--- config.mk ---
export PLATFORM = ihp-sg13g2
export DESIGN_NAME = uart_cmd_assembler
export DESIGN_NICKNAME = d
export VERILOG_FILES = /design/src/rtl/uart_cmd_assembler.sv
export SDC_FILE = /design/constraint.sdc
export NUM_CORES = 1
export LEC_CHECK = 0
export ABC_AREA = 1
export BUFFER_PORTS_ARGS = -buffer_cell sg13g2_buf_2
export CAP_MARGIN = 20
export CORE_MARGIN = 20
export CORE_UTILIZATION = 45
export CTS_CLUSTER_DIAMETER = 30
export DETAILED_ROUTE_END_ITERATION = 16
export PLACE_DENSITY_LB_ADDON = 0.08
export SYNTH_ARGS = -nofsm -noshare
export SYNTH_HDL_FRONTEND = slang
export SYNTH_SLANG_ARGS = --single-unit
--- constraint.sdc ---
create_clock -name clk -period 2.3 [get_ports clk]
set_clock_uncertainty 0.05 [all_clocks]
set_input_delay 0.115 -clock clk [delete_from_list [all_inputs] [get_ports clk]]
set_output_delay 0.115 -clock clk [all_outputs]
set_load 0.02 [all_outputs]
--- src/rtl/uart_cmd_assembler.sv ---
`default_nettype none
// ============================================================================
// Module  : uart_cmd_assembler
// Brief   : Pairs UART bytes (high first) into 16-bit commands with timeout/overrun flags.
// Revision: 1.0
// ============================================================================
module uart_cmd_assembler #(
  parameter int TIMEOUT = 131072,
  parameter int TMR_W   = $clog2(TIMEOUT)
) (
  input  logic        clk,
  input  logic        rst,
  input  logic [7:0]  rx_data,
  input  logic        rx_rdy,
  output logic        clr_rx_rdy,
  output logic [15:0] cmd,
  output logic        cmd_rdy,
  input  logic        clr_cmd_rdy,
  output logic        to_err,
  output logic        cmd_ovr
);

  typedef enum logic [0:0] {
    S_IDLE    = 1'b0,
    S_WAIT_LO = 1'b1
  } state_t;

  localparam logic [TMR_W-1:0] C_TMR_LAST = TMR_W'(TIMEOUT - 1);

  state_t            r_state;
  state_t            w_state_nxt;
  logic [7:0]        r_hi_byte;
  logic [TMR_W-1:0]  r_timer;
  logic [15:0]       r_cmd;
  logic              r_cmd_rdy;
  logic              r_to_err;
  logic              r_cmd_ovr;
  logic              w_consume;
  logic              w_complete;
  logic              w_timeout;

  always_comb begin
    w_state_nxt = r_state;
    w_consume   = 1'b0;
    w_complete  = 1'b0;
    w_timeout   = 1'b0;
    case (r_state)
      S_IDLE: begin
        if (rx_rdy) begin
          w_consume   = 1'b1;
          w_state_nxt = S_WAIT_LO;
        end
      end
      S_WAIT_LO: begin
        // A byte arriving on the timeout cycle takes precedence over the timeout.
        if (rx_rdy) begin
          w_consume   = 1'b1;
          w_complete  = 1'b1;
          w_state_nxt = S_IDLE;
        end else if (r_timer == C_TMR_LAST) begin
          w_timeout   = 1'b1;
          w_state_nxt = S_IDLE;
        end
      end
      default: w_state_nxt = S_IDLE;
    endcase
  end

  always_ff @(posedge clk or posedge rst) begin
    if (rst) begin
      r_state   <= S_IDLE;
      r_hi_byte <= 8'h00;
      r_timer   <= '0;
      r_cmd     <= 16'h0000;
      r_cmd_rdy <= 1'b0;
      r_to_err  <= 1'b0;
      r_cmd_ovr <= 1'b0;
    end else begin
      r_state  <= w_state_nxt;
      r_to_err <= w_timeout;
      // Timer only runs while staying in WAIT_LO; it reads zero everywhere else.
      if (r_state == S_WAIT_LO && w_state_nxt == S_WAIT_LO) begin
        r_timer <= r_timer + 1'b1;
      end else begin
        r_timer <= '0;
      end
      if (r_state == S_IDLE && rx_rdy) begin
        r_hi_byte <= rx_data;
      end else if (w_timeout) begin
        r_hi_byte <= 8'h00;
      end
      if (w_complete) begin
        r_cmd     <= {r_hi_byte, rx_data};
        r_cmd_rdy <= 1'b1;
        if (r_cmd_rdy && !clr_cmd_rdy) begin
          r_cmd_ovr <= 1'b1;
        end
      end else if (clr_cmd_rdy) begin
        r_cmd_rdy <= 1'b0;
      end
    end
  end

  assign clr_rx_rdy = w_consume;
  assign cmd        = r_cmd;
  assign cmd_rdy    = r_cmd_rdy;
  assign to_err     = r_to_err;
  assign cmd_ovr    = r_cmd_ovr;

endmodule
`default_nettype wire

# ---- Yosys cells after proc, flatten, opt, wreduce, memory -nomap -nowiden
# Index checks and enable logic that the tools add are counted.
dict set report word_totals {
  register_bits 45
  in_bits 12
}
dict set report classes {
  add_sub_neg 1
  n_eq_ne 1
  muxes 13
  bitwise 1
  reduce_logical 7
}
# operator count
set ops {}
lappend ops {{adder 17 x 1 -> 17 bit, second input constant} 1}
lappend ops {{equality test 17 bit, second input constant} 1}
lappend ops {{two-way mux 17 bit} 1}
lappend ops {{two-way mux 8 bit} 2}
lappend ops {{two-way mux 1 bit} 9}
lappend ops {{nonzero test 2 bit} 2}
lappend ops {{logical AND 1 bit} 3}
lappend ops {{one-hot mux 1 bit (2 select lines)} 1}
lappend ops {{AND reduction 2 bit} 1}
lappend ops {{logical NOT 1 bit} 1}
lappend ops {{NOT 1 bit} 1}

# ---- Logic depth before layout (Yosys ltp)
# Gate-level depths: netlist (run 1).
dict set report logic_depth {
  ltp_word 6
  depth_mapped 11
}

# ---- Worst setup path before layout (run 1)
# Ideal clock, no wire load.
dict set report synth_timing {
  path_type {reg-to-reg}
  start {register r_timer[0]}
  end {register r_timer[9]}
  setup_time_ns 0.126
  arrival_ns 1.483
  required_ns 2.124
  slack_ns 0.641
  stages_incl_launch_ff 12
  n_path_buf 2
  synth_period_minus_slack_ns 1.659
  path_cell_list {dfrbpq_1 > nand3_1 > nor3_2 > nand4_1 > nor3_2 > nand4_1 > nor3_2 > nand2_2 > o21ai_1 > buf_4 > buf_8 > nor3_1}
}
dict set report synth_between {
  elab_chain_len 6
}
# item line
set synth_lines {}
lappend synth_lines {{start, declared} 33} ;# logic [TMR_W-1:0] r_timer;
lappend synth_lines {{start signal, assigned} 83} ;# r_timer <= r_timer + 1'b1;
lappend synth_lines {{equality test 17 bit} 60} ;# end else if (r_timer == C_TMR_LAST) begin
lappend synth_lines {{two-way mux 1 bit} 60}
lappend synth_lines {{two-way mux 1 bit} 56} ;# if (rx_rdy) begin
lappend synth_lines {{one-hot mux 1 bit (2 select lines)} 47} ;# case (r_state)
lappend synth_lines {{logical AND 1 bit} 82} ;# if (r_state == S_WAIT_LO && w_state_nxt == S_WAIT_LO) begin
lappend synth_lines {{two-way mux 17 bit (*)} 82}
# Every way passes the cells marked *; elsewhere a longest branch is shown, timed or not.
# A chain may end at the register's enable or synchronous reset.

# ---- Worst setup path in the final report (run 1)
dict set report layout_timing {
  start {register r_timer[0]}
  end {register r_timer[4]}
}
# The elaborated chain is that of the path after synthesis.

==> run summary, run 1 <==
The run finished with clean final reports. The floorplan step set the die width to between 100 and 150 µm. The floorplan step set the die height to approximately 130 µm. The Metal2 layer wirelength in the final routing came out at 2782 µm.

Counting every sink on the clock net gives 45. The startpoint type of the worst setup path is a flip-flop. The first global-routing pass estimated around 8000 µm of wire.

The gate count after technology mapping came out at about 170. The post-route clock period utilization is approximately 87%. The post-route netlist has 20.64% of its cells at a drive strength greater than 1.

The initial antenna violation count came out at 0. The remaining routing DRC violations is 0. Dividing the detail-routed via count by the number of cells gives roughly 5.6.

During tapcell insertion the tool placed 0 well taps. The clock tree from TritonCTS is done. The global-route congestion overflow total is 0.

The power density relative to cell area is about 480 nW/µm². The maximum number of pins on one net before global-route repair came out at 9. For the pin with the worst max-slew slack, the measured transition is between 200 and 250 ps.

After clock tree synthesis, the clock-pin slew on the worst setup and hold paths is roughly 50 ps. The number of detailed-routing iterations run before antenna repair came out at 4. The number of gates resized after cts came out at 0. At the worst endpoint, the required time is between 2000 and 2500 ps. The root buffer selected by CTS is sg13g2_buf_4. After detailed placement, the total cell area comes to about 3700 µm². The sequential element share of the synthesized area is between 60% and 70%.

Buffers inserted during clock tree synthesis total 9. The number of pins exceeding their max-slew limit in the final report is 0. The number of fill cells in the layout is 393. The critical path arrival came out at between 2000 and 2500 ps. The peak fanout along the critical path is 8. In this run the count of I/O pins placed on the die edge is 32.

The net count of the finished layout is around 230. The max-capacitance violation count came out at 0. The final-report hold violation count was 0. Setup repair after global routing left no endpoint under its margin.

The final layout contains routed wiring with a total length of approximately 5100 µm. The area of the die is 15,960 µm². The average detailed-routed wire length per instance is about 23 µm. The via count of the first global-routing pass came to 1,328. The floorplan row count came out at 22.

The setup path with the least slack is of type flip-flop to flip-flop. The netlist uses 18 different library cells. The largest voltage drop on the vdd net came out at just over 4000 µV. The number of endpoints failing setup at the final stage came out at 0.

The path class of the lowest-slack min-delay path is input port to flip-flop. In this run the static leakage power is 0.2281 µW. The number of storage elements in the synthesis netlist is 45.

The signed area change from the synthesized netlist to the final layout is 14.07%. By area the synthesized netlist is led by sg13g2_dfrbpq_1, sg13g2_mux2_1, sg13g2_nand2_1. The wire-length estimate of the detail-placed layout is 3903 µm.

The net count after synthesis came out at about 180. The count of antenna-violating nets left after detailed routing is 0. The initial utilization of the core area, before any placement, comes to a little under half. The wire length on Metal4 came out at between 20 and 25 µm. The element type at the critical path end is a flip-flop. In this run the deepest clock path goes through 2 buffers. The number of max-fanout violations in the final report came to 0. The total negative setup slack is 0 ps.

Static timing analysis puts the maximum clock frequency at 0.5020 GHz. The total of buffers placed on input and output ports is 31. The final critical-path required period came out at between 1500 and 2000 ps. The total core area came out at 7145 µm². The repair_antennas step left the layout with diodes totalling 0.

The number of levels the H-tree was split into came out at 3. The via count is roughly 1,200. The top-area cell type share of the netlist area came out at approximately two thirds. Dividing the synthesized area by the synthesized cell count gives 20.08 µm².

The cell type with the highest aggregate area in the netlist is sg13g2_dfrbpq_1. The worst slew margin relative to its limit is around 90%. Once the clock tree was built, the setup fixing pass inserted 0 buffers. The global placer's final weighted congestion is ~0.48. The total of warnings raised by yosys came out at 1. For this run, the total global-route usage over all layers was measured as under 10%. The later pin in the worst-skew pair is clocked with a latency of 230 ps. The detailed-routed wire length on Metal3 is around 2200 µm. The first-iteration detailed-routing DRC count is 26. The summed instance area of the synthesized netlist came out at 3353 µm².

Across all hold checks on the routed design, the worst slack comes to just over 10 ps. The design area came out at approximately 3800 µm². Setup slack on the worst reg-to-reg path comes out at about 310 ps.
## layout by cell type (no fill, tap or decap)
master,n
sg13g2_o21ai_1,3
sg13g2_mux2_1,16
sg13g2_nor2_1,19
sg13g2_nor2b_1,1
sg13g2_nand3_1,10
sg13g2_buf_1,12
sg13g2_dlygate4sd3_1,1
sg13g2_nor3_2,3
sg13g2_nand2_1,23
sg13g2_nand4_1,3
sg13g2_buf_4,9
sg13g2_nor3_1,13
sg13g2_nand2_2,2
sg13g2_nand2b_1,1
sg13g2_buf_2,31
sg13g2_a21oi_1,1
sg13g2_inv_1,24
sg13g2_a21o_1,1
sg13g2_dfrbpq_1,45
## final timing paths
| kind | startpoint | to | depth (start not counted) |
|---|---|---|---|
| max in group asynchronous | rst | r_timer[11] | 4 |
| hold / removal | rx_data[1] | r_hi_byte[1] | 3 |
| min in group asynchronous | rst | to_err | 2 |
| setup / recovery | r_timer[0] | r_timer[4] | 10 |
| hold reg to reg | cmd_ovr | cmd_ovr | 1 |
| setup reg to reg | r_timer[0] | r_timer[4] | 10 |
## cells in the mapped netlist
| cell type | count |
|---|---|
| sg13g2_nand2b_1 | 1 |
| sg13g2_nand4_1 | 3 |
| sg13g2_nor2b_1 | 1 |
| sg13g2_nand2_1 | 23 |
| sg13g2_buf_8 | 1 |
| sg13g2_inv_1 | 21 |
| sg13g2_nand2_2 | 2 |
| sg13g2_buf_1 | 3 |
| sg13g2_a21o_1 | 1 |
| sg13g2_nor2_1 | 19 |
| sg13g2_a21oi_1 | 1 |
| sg13g2_nand3_1 | 10 |
| sg13g2_buf_4 | 1 |
| sg13g2_nor3_1 | 13 |
| sg13g2_dfrbpq_1 | 45 |
| sg13g2_mux2_1 | 16 |
| sg13g2_nor3_2 | 3 |
| sg13g2_o21ai_1 | 3 |
## metrics by stage
step / setup slack, ps / total power [µW] / util [%] / instances
CTS: 306.1 / 1850 / 53.30 / 217
floorplan: 641.2 / 1423 / - / 167
finish: 308.0 / 1830 / 53.53 / 218
global placement: 439.8 / 1530 / 51.24 / 205
detailed placement: 312.2 / 1535 / 51.24 / 205
global route: 91.95 / 1901 / 53.53 / 218
## cell families (layout without fill, tap and decap cells)
logic type | count (synthesis) | after routing | synth area share [%]
AO/OA/AOI/OAI | 5 | 5 | 1.461
buffers and inverters | 26 | 77 | 5.195
flip-flops | 45 | 45 | 65.75
multiplexers | 16 | 16 | 8.658
AND/OR/NAND/NOR | 75 | 75 | 18.94
## power by group
part | internal, µW | switching [µW]
Combinational | 119 | 134
Clock | 148 | 167
Sequential | 1220 | 39.8
## registers in the layout (all words and copies together) (netlist names)
name	count
r_timer	17
cmd_rdy	1
r_hi_byte	8
cmd_ovr	1
r_state	1
cmd	16
to_err	1
## worst max-delay path: stages, from the launching register on
cell	delay, ps
sg13g2_dfrbpq_1	220
sg13g2_nand3_1	150
sg13g2_nor3_2	140
sg13g2_nand4_1	200
sg13g2_nor3_2	160
sg13g2_nand4_1	220
sg13g2_nor3_2	190
sg13g2_nand2_2	90
sg13g2_o21ai_1	170
sg13g2_buf_1	210
sg13g2_nor3_1	70
## area by class of cell
cell class              count  area (µm²)  share of cell area (%)
flip-flops and latches     45        2205                   57.64
inverters                  21       114.3                   2.989
clock inverters             3       16.33                  0.4269
repair buffers             44       384.7                   10.06
clock buffers               9       130.6                   3.416
multi-input cells          96       974.3                   25.47
## repair_timing
action,in CTS,in global routing
hold buffers,0,1
hold endpoints to repair,0,1
setup endpoints to repair,0,0
## routing by layer
layer / GRT usage [%] / part of all wire, % / up-vias
Metal4: 0 / 0.44 / 0
Metal3: 7.476 / 44 / 4
Metal5: 0 / 0 / -
Metal2: 12.11 / 55 / 538
Metal1: - / - / 675
Note: power is estimated with default switching activity, not from simulation.
==> inputs of run 2 (changes only) <==
Settings changed: REMOVE_ABC_BUFFERS set to 1.
==> run 2 against run 1 <==
Compared with the run above:
- flip-flop and latch count unchanged
- critical path depth unchanged
- worst hold slack worse by 0.98 ps
- critical endpoint is now r_timer[12]
- fmax down 1.4%
- clock power about the same
- wire length down 0.24%
- highest routed layer unchanged
- setup slack worse by 29 ps
- combinational power about the same
- final cell count up 1.8%
==> run summary, run 2 (synthesis gave the netlist of run 1 again) <==
The placed wire-length estimate after detailed placement came out at around 3800 µm. The most common cell after layout, fill and taps aside is sg13g2_dfrbpq_1. The clock reaches the later pin of the worst-skew pair after about 230 ps. The global-route congestion overflow total is 0. The clock tree from TritonCTS is done. The fraction of final layout cells sized beyond drive strength 1 came out at a little over 20%. The final wirelength is just over 5000 µm.

The count of nets after finishing came out at ~230. In this run the worst path has a maximum fanout of 8. The largest voltage drop on the vdd net is ~3600 µV.

The worst hold path belongs to the class input port to flip-flop. The power share of the combinational group came out at between 10% and 20%. The maximum number of pins on one net before global-route repair came out at 9. Counting along the longest clock path gives a buffer depth of 2. The startpoint type of the worst setup path is a flip-flop. The first-iteration detailed-routing DRC count came out at a little over 50. The width of the die came out at ~130 µm.

The most flop-heavy register is r_timer. The category of the most critical setup path is flip-flop to flip-flop. The average detailed-routed wire length per instance came out at ~23 µm. The starting density of the core came out at 46.93%. The power density relative to cell area is about 470 nW/µm². The number of detailed-routing iterations run before antenna repair is 4. The net switching power figure is between 300 and 400 µW.

The part of the total power dissipated in sequential elements is between 60 and 70%. The number of endpoints failing setup at the final stage is 0. The critical path arrival is 2080 ps. The number of instances in the placed design came out at a little over 200. The total of buffers placed on input and output ports is 31. Post-CTS repair changed the size of 0 cells. The library cells used most frequently in the layout, excluding fill and tap cells, are sg13g2_dfrbpq_1, sg13g2_buf_2, sg13g2_inv_1. The tightest hold path in the finished design has a slack of ~9 ps.

Row generation in the floorplan step produced 22 rows. The signed area change from the synthesized netlist to the final layout is 15.80%. The worst slew margin relative to its limit is 90.79%.

Internal power comes to 1491 µW. The global-route wire length before repair is about 8000 µm. The final critical-path required period came out at 2021 ps. The number of flip-flops under the largest register name is 17.

The die span in y came out at 126.3 µm. The area of the die is ~16,000 µm². The root buffer selected by CTS is sg13g2_buf_4.

The total core area came out at roughly 7100 µm². At the worst endpoint, the required time is between 2000 and 2500 ps. The total inserted antenna cells came out at 0. For the pin with the worst max-slew slack, the measured transition is around 230 ps. The number of pins exceeding their max-slew limit in the final report came out at 0.

The count of clock tree sinks came out at 45. The clock-pin transition on the worst setup and hold timing paths is about 40 ps. The post-route clock period utilization came out at 87.86%.

The total negative setup slack came out at 0 ps. The run finished with clean final reports. Setup repair after global routing left no endpoint under its margin. The via count of the first global-routing pass came to between 1,000 and 1,500. The clock network fraction of total power came out at 17.2%.

The number of top-level pins is 32. The via count is 1,238. The remaining routing DRC violations came out at 0. The well tap count is 0.

The final-report hold violation count is 0. The number of levels the H-tree was split into is 3. The total routing resource utilization after global routing is under 10%. The element type at the critical path end is a flip-flop.

The top achievable clock speed is about 0.5 GHz. The global placer's final weighted congestion is roughly 0.5. Clock tree synthesis inserted a total of 9 buffers. The initial antenna violation count came out at 0. The switching part of the total power came out at between 10% and 20%.

The number of non-filler instances in the completed layout is approximately 220. The via count normalized by instance count is between 5 and 6. The total power came out at between 1500 and 2000 µW. The max-capacitance violation count came out at 0.

The number of max-fanout violations in the final report came to 0. The leakage power figure came out at 0.2216 µW. The count of antenna-violating nets left after detailed routing came out at 0.
==> run 2: worst max-delay path: stages (launching register included) <==
cell and delay [ps]:
sg13g2_dfrbpq_1 210, sg13g2_nand3_1 150, sg13g2_nor3_2 160, sg13g2_nand4_1 220
sg13g2_nor3_2 160, sg13g2_nand4_1 210, sg13g2_nor3_2 180, sg13g2_nand2_2 90
sg13g2_o21ai_1 190, sg13g2_buf_1 200, sg13g2_nor3_1 70
==> run 2: per-stage QoR <==
stage	worst slack (ps)	area (µm²)	utilization (%)
4_1_cts	282.5	3866	54.11
3_5_place_dp	301.7	3671	51.37
2_1_floorplan	442.7	3293	-
6_report	279.3	3883	54.34
3_3_place_gp	414.2	3671	51.37
5_1_grt	54.62	3883	54.34
==> run 2: power by group through the flow <==
stage	Sequential, µW	Clock, µW	Combinational, µW
5_1_grt	1270	349	278
2_1_floorplan	1320	0	93.0
3_5_place_dp	1280	0	257
4_1_cts	1270	323	261
3_3_place_gp	1270	0	257
6_report	1260	315	255
==> run 2: layout make-up <==
class                   count  area (µm²)
repair buffers             48       442.7
inverters                  21       114.3
clock buffers               9       130.6
clock inverters             3       16.33
multi-input cells          96       974.3
flip-flops and latches     45        2205
fillers                   395        3262
==> run 2: routing by layer <==
metal	track usage (%)	wire [µm]
Metal2	11.81	2727
Metal5	0	0
Metal3	7.611	2297
Metal4	0	15
==> run 2: final timing paths <==
kind | from | end | slack, ps | cells after the start
min in group asynchronous | rst | r_timer[0] | 160 | 2
worst max register to register | r_timer[0] | r_timer[12] | 280 | 10
max in group asynchronous | rst | cmd_rdy | 1370 | 5
worst max-delay path | r_timer[0] | r_timer[12] | 280 | 10
worst min register to register | cmd_ovr | cmd_ovr | 240 | 1
worst min-delay path | rx_data[5] | r_hi_byte[5] | 9 | 3
==> run 2: timing repair <==
| item | in CTS | in global routing |
|---|---|---|
| hold buffers | 3 | 1 |
| hold endpoints to repair | 3 | 1 |
| setup buffers | 0 | 0 |
